===== src/rtl/timer_pkg.sv =====
// Shared definitions for the timer block: FSM state encoding and default sizing.
package timer_pkg;

  localparam int CNT_W_DEF   = 64;
  localparam int DIV_MAX_DEF = 8;

  typedef enum logic [1:0] {
    IDLE = 2'd0,
    RUN  = 2'd1,
    HALT = 2'd2
  } state_e;

endpackage


===== src/rtl/timer_prescaler.sv =====
// Prescaler for the timer: clamps the exponent, restarts on settings change and
// produces a combinational tick request for the count register in the parent.
module timer_prescaler
  import timer_pkg::*;
#(
  parameter int DIV_MAX = DIV_MAX_DEF
) (
  input  logic       sys_clk,
  input  logic       sys_rst_n,
  input  logic       i_run,
  input  logic       i_div_en,
  input  logic [3:0] i_div_val,
  output logic       o_tick
);

  // Counter only ever needs to reach 2^DIV_MAX-1.
  localparam int         PW        = DIV_MAX;
  localparam logic [3:0] DIV_MAX_4 = 4'(DIV_MAX);

  logic [PW-1:0] r_pre;
  logic          r_prev_en;
  logic [3:0]    r_prev_val;

  logic [3:0]    w_eff_div;
  logic [PW-1:0] w_mask;
  logic          w_changed;
  logic [PW-1:0] w_pre_cur;
  logic [PW-1:0] w_pre_nxt;

  // Clamp exponent, build terminal count, decide tick and next prescaler value.
  always_comb begin
    // NOTE: every combinational output gets a default first so no path leaves it unassigned (no latch).
    w_eff_div = (i_div_val > DIV_MAX_4) ? DIV_MAX_4 : i_div_val;
    w_mask    = '0;
    for (int i = 0; i < PW; i++) begin
      w_mask[i] = (4'(i) < w_eff_div);
    end
    // A settings change restarts the period: this cycle counts as phase 0.
    w_changed = (i_div_en != r_prev_en) || (i_div_val != r_prev_val);
    w_pre_cur = w_changed ? '0 : r_pre;
    o_tick    = i_run && (!i_div_en || (w_pre_cur == w_mask));
    w_pre_nxt = '0;
    if (i_run && i_div_en && !o_tick) begin
      w_pre_nxt = w_pre_cur + PW'(1);
    end
  end

  // Prescaler counter and previous-settings registers.
  always_ff @(posedge sys_clk or negedge sys_rst_n) begin
    if (!sys_rst_n) begin
      r_pre      <= '0;
      r_prev_en  <= 1'b0;
      r_prev_val <= 4'd0;
    end else begin
      // NOTE: sequential state uses non-blocking assignments so all registers update together at the edge.
      r_pre      <= w_pre_nxt;
      r_prev_en  <= i_div_en;
      r_prev_val <= i_div_val;
    end
  end

endmodule


===== src/rtl/timer_counter.sv =====
// Free-running timer: IDLE/RUN/HALT control, prescaled tick and a 64-bit count
// register that software can load one 32-bit half at a time.
module timer_counter
  import timer_pkg::*;
#(
  parameter int CNT_W   = CNT_W_DEF,
  parameter int DIV_MAX = DIV_MAX_DEF
) (
  input  logic             sys_clk,
  input  logic             sys_rst_n,
  input  logic             timer_en,
  input  logic             div_en,
  input  logic [3:0]       div_val,
  input  logic             dbg_mode,
  input  logic             halt_req,
  input  logic             cnt_wr_lo,
  input  logic             cnt_wr_hi,
  input  logic [31:0]      wdata,
  output logic [CNT_W-1:0] cnt_val,
  output logic             cnt_tick,
  output logic             halt_ack
);

  localparam int HI_W = CNT_W - 32;

  state_e           r_state;
  state_e           w_next_state;
  logic [CNT_W-1:0] r_cnt_val;
  logic [CNT_W-1:0] w_cnt_nxt;
  logic             r_cnt_tick;
  logic             r_halt_ack;
  logic             w_halt_cond;
  logic             w_count_en;
  logic             w_presc_tick;
  logic             w_wr_any;

  // Next-state logic; a qualified halt request wins over timer_en.
  always_comb begin
    w_halt_cond  = dbg_mode && halt_req;
    w_next_state = r_state;
    case (r_state)
      IDLE: begin
        if (w_halt_cond)  w_next_state = HALT;
        else if (timer_en) w_next_state = RUN;
      end
      RUN: begin
        if (w_halt_cond)   w_next_state = HALT;
        else if (!timer_en) w_next_state = IDLE;
      end
      HALT: begin
        if (!w_halt_cond) w_next_state = timer_en ? RUN : IDLE;
      end
      default: w_next_state = IDLE;
    endcase
  end

  // Counting happens only while RUN persists, so a halt or disable freezes the
  // count in the request cycle and the prescaler restarts from 0 on return.
  assign w_count_en = (r_state == RUN) && (w_next_state == RUN);

  timer_prescaler #(
    .DIV_MAX (DIV_MAX)
  ) u_prescaler (
    .sys_clk   (sys_clk),
    .sys_rst_n (sys_rst_n),
    .i_run     (w_count_en),
    .i_div_en  (div_en),
    .i_div_val (div_val),
    .o_tick    (w_presc_tick)
  );

  // Next count: software writes replace the addressed half and suppress the increment.
  always_comb begin
    w_wr_any  = cnt_wr_lo || cnt_wr_hi;
    w_cnt_nxt = r_cnt_val;
    if (cnt_wr_lo) w_cnt_nxt[31:0]       = wdata;
    if (cnt_wr_hi) w_cnt_nxt[CNT_W-1:32] = wdata[HI_W-1:0];
    if (!w_wr_any && w_presc_tick) begin
      w_cnt_nxt = r_cnt_val + CNT_W'(1);
    end
  end

  // State, count, tick and halt acknowledge registers.
  always_ff @(posedge sys_clk or negedge sys_rst_n) begin
    if (!sys_rst_n) begin
      r_state    <= IDLE;
      r_cnt_val  <= '0;
      r_cnt_tick <= 1'b0;
      r_halt_ack <= 1'b0;
    end else begin
      r_state    <= w_next_state;
      r_cnt_val  <= w_cnt_nxt;
      r_cnt_tick <= w_presc_tick && !w_wr_any;
      r_halt_ack <= (w_next_state == HALT);
    end
  end

  assign cnt_val  = r_cnt_val;
  assign cnt_tick = r_cnt_tick;
  assign halt_ack = r_halt_ack;

endmodule

===== config.mk =====
export PLATFORM = ihp-sg13g2
export DESIGN_NAME = timer_counter
export DESIGN_NICKNAME = d
export VERILOG_FILES = /design/src/rtl/timer_pkg.sv /design/src/rtl/timer_prescaler.sv /design/src/rtl/timer_counter.sv
export SDC_FILE = /design/constraint.sdc
export NUM_CORES = 1
export LEC_CHECK = 0
export ABC_CLOCK_PERIOD_IN_PS = 6600
export BUFFER_PORTS_ARGS = -buffer_cell sg13g2_buf_1
export CORE_ASPECT_RATIO = 1.4
export CORE_UTILIZATION = 60
export CTS_CLUSTER_SIZE = 4
export DETAILED_ROUTE_END_ITERATION = 8
export GPL_TIMING_DRIVEN = 0
export PLACE_DENSITY = 0.88
export SLEW_MARGIN = 20
export SYNTH_ARGS = -nofsm -noshare
export SYNTH_HDL_FRONTEND = slang
export SYNTH_HIERARCHICAL = 1
export SYNTH_SLANG_ARGS = --single-unit

===== constraint.sdc =====
create_clock -name sys_clk -period 6.6 [get_ports sys_clk]
set_input_delay 1.32 -clock sys_clk [delete_from_list [all_inputs] [get_ports sys_clk]]
set_output_delay 1.32 -clock sys_clk [all_outputs]
set_load 0.005 [all_outputs]

==> summary.txt, run 1 <==
Status
  – Outcome: finished, violations left
  – Failing checks: fanout limit

Drt
  – Vias after detailed routing: 4624
  – Final wirelength: 20.2 mm
  – Wire length on Metal3: 7.60 mm
  – DR iter-0 viols: 426
  – Routed len/inst: 29.5 um
  – Routed vias/inst: 6.77
  – Metal2 WL: 10.7 mm
  – Final ANT Viol Nets: 0
  – Residual DRC: 0
  – WL Metal4: 1.85 mm
  – 1st-pass router iterations: 5

Critical path
  – Worst setup EP type: flip-flop
  – CP Data Arrival Time: 4070 ps
  – Crit-path max FO: 8
  – Setup CP Type: primary input to flip-flop
  – Startpoint types: primary input
  – R2r endpoint: cnt_val[33]
  – Reg2reg setup slack: 3840 ps
  – Reg2reg path depth: 17
  – WP data required: 6820 ps
  – Worst r2r src: u_prescaler/r_prev_val[1]

Floorplanning
  – Starting utilization of the core area: 62.2%
  – Num rows: 36
  – Well Taps: 0
  – Chip Width: 135 um
  – DIE AREA: 0.0236 mm2
  – Core Box Area: 0.0135 mm2
  – I/O Pins: 110
  – Die Span Y: 175 um

Finish
  – Fin util: 72.5%
  – Share of cells above drive strength 1: 5.42%
  – Syn-to-layout area delta: 16.6%
  – ANT cells: 0
  – Most frequent cells in the layout: 156 x buf_1, 80 x nand2_1, 80 x dfrbpq_1, 63 x o21ai_1, 38 x xnor2_1
  – Most common cell after layout, fill and taps aside: buf_1
  – Fin nets: 729

Logic synthesis
  – Compound-gate portion of the synthesized area: 10.3%
  – Largest family of logic cells by synthesized area: simple AND/OR/NAND/NOR gates
  – Seq/Total Area, Yosys: 46.6%
  – Avg Cell Area, Syn: 15.9 um2
  – Synth Cell Area: 0.00840 mm2
  – #FFs+latches synth: 80
  – Yosys cell types: 32
  – Mux cell area share after synthesis: 1.73%
  – Area share of and/or/nand/nor cells after synthesis: 25.5%
  – Syn Nets: 572
  – Mapped Cells: 528
  – Synthesis warning total: 4
  – Xor and xnor area share after synthesis: 11.4%

Global route
  – GRT overflow: 0
  – Initial antenna violation count: 0
  – Total Routing Usage GR: 12.0%
  – Vias in the first global route: 4410
  – First-pass GRT wire length: 31.0 mm
  – Largest net degree at the start of global routing: 17

STA
  – Clock Skews: 5.90 ps
  – Unrepaired setup endpoints after global routing: no
  – Final min period: 3850 ps
  – Final Hold Vio Count: 0
  – Final cycle utilization of the critical path: 58.3%
  – Setup TNS: 0 ps
  – Max_slew headroom: 83.7%
  – FMAX: 260 MHz
  – Least-Margin Pin Slew: 409 ps
  – Setup Viol. Count Final: 0
  – Max-fanout violation count: 1
  – Max-slew violations: 0

CTS
  – Post-CTS Setup Bufs: 0
  – CTS max path bufs: 2
  – Clock Pin Slew Worst Setup and Hold Paths: 40 ps
  – Clock root buffer: buf_4
  – Cts bufs inserted: 17
  – Num Clock Sinks: 80
  – CTS tree: built
  – CTS Hold Buffers Added: 0
  – H-tree Lvls: 4
  – Worst-Skew Late Latency: 340 ps
  – CTS resizes: 0

Pwr
  – Peak VDD IR: 1.47 mV
  – Leakage: 0.281 uW
  – Combinational power share: 9.4%
  – Switching Share: 18.8%
  – Seq pwr share: 63.4%
  – Clock power share: 27.2%
  – Sw Pwr: 213 uW
  – Power consumption: 1130 uW
  – Pint: 918 uW
  – PD cells: 115 mW/mm2

Placement
  – GPL Wtd Cong: 0.519
  – Final HPWL DP: 16.4 mm
  – Port Buffers: 108

Hold path
  – Worst min-delay path endpoint: halt_ack
  – Hold depth: 1
  – Hold Crit Start: r_state[0]
  – Worst Hold Class: flip-flop to flip-flop

Job
  – Maxcap violations: 0
## sequential cells by signal, indices dropped and copies added, names as in the netlist
signal and cells:
cnt_val 64, u_prescaler/r_prev_en 1, u_prescaler/r_pre 8, halt_ack 1, r_state 1, u_prescaler/r_prev_val 4, cnt_tick 1
## worst max-delay path: stages
cell and delay, ps:
buf_1 80, buf_1 170, xnor2_1 150, nand4_1 140, buf_4 110, buf_1 150, nor2_1 80, a21o_1 130
nand4_1 120, o21ai_1 280, nor2b_1 200, nand4_1 150, buf_4 130, buf_1 160, buf_4 130, buf_1 180
nor3_1 170, xnor2_1 130, o21ai_1 70
## worst max path at each step
stage,to,cells after the start,start,slack (ps)
5_1_grt,cnt_val[33],19,div_val[1],2500
6_report,cnt_val[33],19,div_val[1],2750
2_1_floorplan,cnt_val[25],14,div_val[2],3530
3_3_place_gp,cnt_val[25],14,div_val[1],2970
3_5_place_dp,cnt_val[33],19,div_val[1],2480
4_1_cts,cnt_val[33],19,div_val[1],2820
## through the flow
| step | hold slack (ps) | area [um2] | setup WS (ps) | cells |
|---|---|---|---|---|
| floorplan | 259 | 8400 | 3530 | 528 |
| detailed placement | 290 | 9410 | 2480 | 666 |
| global route | 323 | 9800 | 2500 | 683 |
| CTS | 300 | 9800 | 2820 | 683 |
| finish | 302 | 9800 | 2750 | 683 |
| global placement | 272 | 9190 | 2970 | 636 |
## cells in the mapped netlist
cell       n  area share [%]
a221oi_1   5            0.86
buf_8      1            0.28
buf_1     18             1.6
inv_1     17             1.1
nor2_1    24             2.1
nor3_2     2            0.39
nand2_1   80             6.9
xor2_1    28             4.8
dfrbpq_1  80              47
o21ai_1   63             6.8
buf_4      6             1.0
or2_1      4            0.43
nand2b_1  10             1.1
and3_1     6            0.91
xnor2_1   38             6.6
nand3b_1   3            0.45
or3_2      1            0.17
nor2_2     2            0.26
mux2_1     8             1.7
buf_2      5            0.54
nor2b_1    8            0.86
nor3_1    18             1.9
nor4_1    14             1.8
and4_2     1            0.19
nand4_1   24             3.1
and2_1     4            0.43
a22oi_1    4            0.52
and4_1     4            0.69
a21oi_1   15             1.6
nand3_1   30             3.2
a21o_1     3            0.45
nor4_2     2            0.52
## cell families after synthesis
kind of cell / Yosys count
AND/OR/NAND/NOR: 237
multiplexers: 8
flip-flops: 80
AO/OA/AOI/OAI: 90
XOR/XNOR: 66
buffers and inverters: 47
## cell type report
cell class	instances	area, um2
buffer	30	287
clock buffer	17	392
fill	657	3720
inverter	17	92.5
multi-input combinational	401	4110
sequential	80	3920
timing repair buffer	138	1000
## power by group through the flow
stage / logic [uW] / clock network (uW) / registers (uW)
after global routing: 118 / 330 / 719
after floorplan: 50.6 / 0 / 717
after CTS: 107 / 311 / 716
after global placement: 97.5 / 0 / 723
after detailed placement: 106 / 0 / 722
final: 107 / 307 / 717
## layer usage
metal | GRT usage (%) | share of wire, %
Metal4 | 1.59 | 9.2
Metal3 | 15.4 | 38
Metal5 | 0 | 0
Metal2 | 33.0 | 53
Power figures use the tool's default switching activity.
==> inputs of run 2 (changes only) <==
Settings changed: ABC_CLOCK_PERIOD_IN_PS 6600 to 3900, CORE_UTILIZATION 60 to 56, PLACE_DENSITY 0.88 to 0.83.
Clock period 6.6 ns to 3.9 ns, I/O delays scaled along.
==> summary.txt, run 2 (synthesized netlist as in run 1, its figures left out) <==
Global route
  – Global route hottest layer: Metal2 (unchanged)
  – First-pass GRT wire length: 31.5 mm (was 31.0 mm)
  – Total Routing Usage GR: 11.5% (was 12.0%)
  – Initial antenna violation count: 0 (unchanged)
  – GRT overflow: 0 (unchanged)
  – Metal4 Resource Use GR: 1.02% (was 1.59%)
  – GRT Metal3 Usage: 14.1% (was 15.4%)
  – Metal2 GRT Util: 33.9% (was 33.0%)
  – Vias in the first global route: 4461 (was 4410)
  – Largest net degree at the start of global routing: 17 (unchanged)

Drt
  – Residual DRC: 0 (unchanged)
  – 1st-pass router iterations: 4 (was 5)
  – Final ANT Viol Nets: 0 (unchanged)
  – DR iter-0 viols: 470 (was 426)
  – Routed len/inst: 29.8 um (was 29.5 um)
  – Vias after detailed routing: 4587 (was 4624)
  – Final wirelength: 20.4 mm (was 20.2 mm)
  – Routed vias/inst: 6.71 (was 6.77)

Critical path
  – Worst setup EP type: flip-flop (unchanged)
  – Worst path max stage delay: 280 ps (about the same)
  – CP Data Arrival Time: 3540 ps (was 4070 ps)
  – Setup CP Type: primary input to flip-flop (unchanged)
  – WP data required: 4070 ps (was 6820 ps)
  – Crit-path cells: buf_1 > buf_1 > xnor2_1 > nand4_1 > buf_4 > buf_1 > nor2_1 > a21o_1 > nand4_1 > o21ai_1 > nor2b_1 > nand4_1 > buf_4 > buf_1 > buf_4 > buf_1 > nor3_1 > xnor2_1 > o21ai_1 (unchanged)
  – Startpoint types: primary input (unchanged)
  – Worst path most repeated cell: buf_1 (unchanged)
  – CP max-delay cell: o21ai_1 (unchanged)
  – Crit-path max FO: 8 (unchanged)

Hold path
  – Worst Hold Class: flip-flop to flip-flop (unchanged)

Floorplanning
  – Chip Width: 139 um (was 135 um)
  – I/O Pins: 110 (unchanged)
  – Well Taps: 0 (unchanged)
  – Core Box Area: 0.0144 mm2 (was 0.0135 mm2)
  – DIE AREA: 0.0249 mm2 (was 0.0236 mm2)
  – Num rows: 37 (was 36)
  – Die Span Y: 180 um (was 175 um)
  – Starting utilization of the core area: 58.2% (was 62.2%)

STA
  – Setup TNS: 0 ps (unchanged)
  – FMAX: 297 MHz
  – Clock Skews: 5.98 ps (was 5.90 ps)
  – Least-Margin Pin Slew: 376 ps (was 409 ps)
  – Max-slew violations: 0 (unchanged)
  – Setup Viol. Count Final: 0 (unchanged)
  – Final min period: 3370 ps
  – Max_slew headroom: 85.0% (was 83.7%)
  – Final cycle utilization of the critical path: 86.4%
  – Final Hold Vio Count: 0 (unchanged)
  – Max-fanout violation count: 1 (unchanged)
  – Unrepaired setup endpoints after global routing: no (unchanged)

CTS
  – Clock Pin Slew Worst Setup and Hold Paths: 30 ps (was 40 ps)
  – CTS max path bufs: 2 (unchanged)
  – Num Clock Sinks: 80 (unchanged)
  – Post-CTS Setup Bufs: 0 (unchanged)
  – Worst-Skew Late Latency: 300 ps (was 340 ps)
  – CTS tree: built (unchanged)
  – H-tree Lvls: 4 (unchanged)
  – Clock root buffer: buf_8 (was buf_4)
  – CTS resizes: 0 (unchanged)
  – CTS Hold Buffers Added: 0 (unchanged)
  – Cts bufs inserted: 17 (unchanged)

Finish
  – Syn-to-layout area delta: 20.9% (was 16.6%)
  – Largest register FFs: 64 (unchanged)
  – Most common cell after layout, fill and taps aside: buf_1 (unchanged)
  – ANT cells: 0 (unchanged)
  – Final cell count without fillers: 684 (was 683)
  – Fin nets: 730 (was 729)
  – Share of cells above drive strength 1: 5.41% (was 5.42%)
  – Most frequent cells in the layout: 157 x buf_1, 80 x nand2_1, 80 x dfrbpq_1, 63 x o21ai_1, 38 x xnor2_1 (was 156 x buf_1, 80 x nand2_1, 80 x dfrbpq_1, 63 x o21ai_1, 38 x xnor2_1)

Placement
  – Port Buffers: 108 (unchanged)
  – GPL Wtd Cong: 0.552 (was 0.519)
  – Final HPWL DP: 16.4 mm (about the same)
  – Placed instance count: 667 (was 666)

Pwr
  – PD cells: 223 mW/mm2 (was 115 mW/mm2)
  – Peak VDD IR: 2.99 mV (was 1.47 mV)
  – Leakage: 0.330 uW (was 0.281 uW)

Status
  – Outcome: finished, violations left (unchanged)
  – Failing checks: fanout limit (unchanged)

Job
  – Maxcap violations: 0 (unchanged)
==> run 2: worst paths after layout <==
| check | to | slack, ps | depth (start not counted) | startpoint |
|---|---|---|---|---|
| setup / recovery | cnt_val[40] | 530 | 19 | div_val[1] |
| setup reg to reg | cnt_val[40] | 1140 | 17 | u_prescaler/r_prev_val[1] |
| hold / removal | halt_ack | 280 | 1 | r_state[0] |
| hold reg to reg | halt_ack | 280 | 1 | r_state[0] |
| max in group asynchronous | u_prescaler/r_prev_en | 2320 | 5 | sys_rst_n |
| min in group asynchronous | cnt_val[14] | 1010 | 3 | sys_rst_n |
==> run 2: cell type report <==
cell class,count,area [um2]
multi-input combinational,401,4110
fill,681,4270
buffer,30,287
clock buffer,17,749
inverter,17,92.5
sequential,80,3920
timing repair buffer,139,1010
==> run 2: layer usage <==
metal	wire length [um]	vias up
Metal1	-	2219
Metal2	11000	2105
Metal3	7530	253
Metal4	1800	10
Metal5	53	-
==> run 2: report_power, final <==
group / switching, uW / total [uW] / internal, uW
registers: 46.4 / 1210 / 1170
logic: 103 / 181 / 77.3
clock network: 256 / 869 / 613
total: 406 / 2260 / 1860
==> run 2: worst max-delay path: cells and delay by family <==
kind | cells | cell delay, ps
and+or+nand+nor | 6 | 870
buffers and inverters | 8 | 1120
AOI/OAI and AO/OA | 3 | 480
xor gates and xnor gates | 2 | 270
==> run 2: metrics by stage <==
step / total power (uW) / area, um2 / setup slack (ps) / utilization, % / hold WS (ps)
floorplan: 1300 / 8400 / 1370 / - / 259
global placement: 1390 / 9190 / 790 / 63.7 / 272
detailed placement: 1400 / 9410 / 342 / 65.2 / 287
CTS: 2270 / 10200 / 631 / 70.4 / 293
global route: 2330 / 10200 / 376 / 70.4 / 296
finish: 2260 / 10200 / 531 / 70.4 / 285
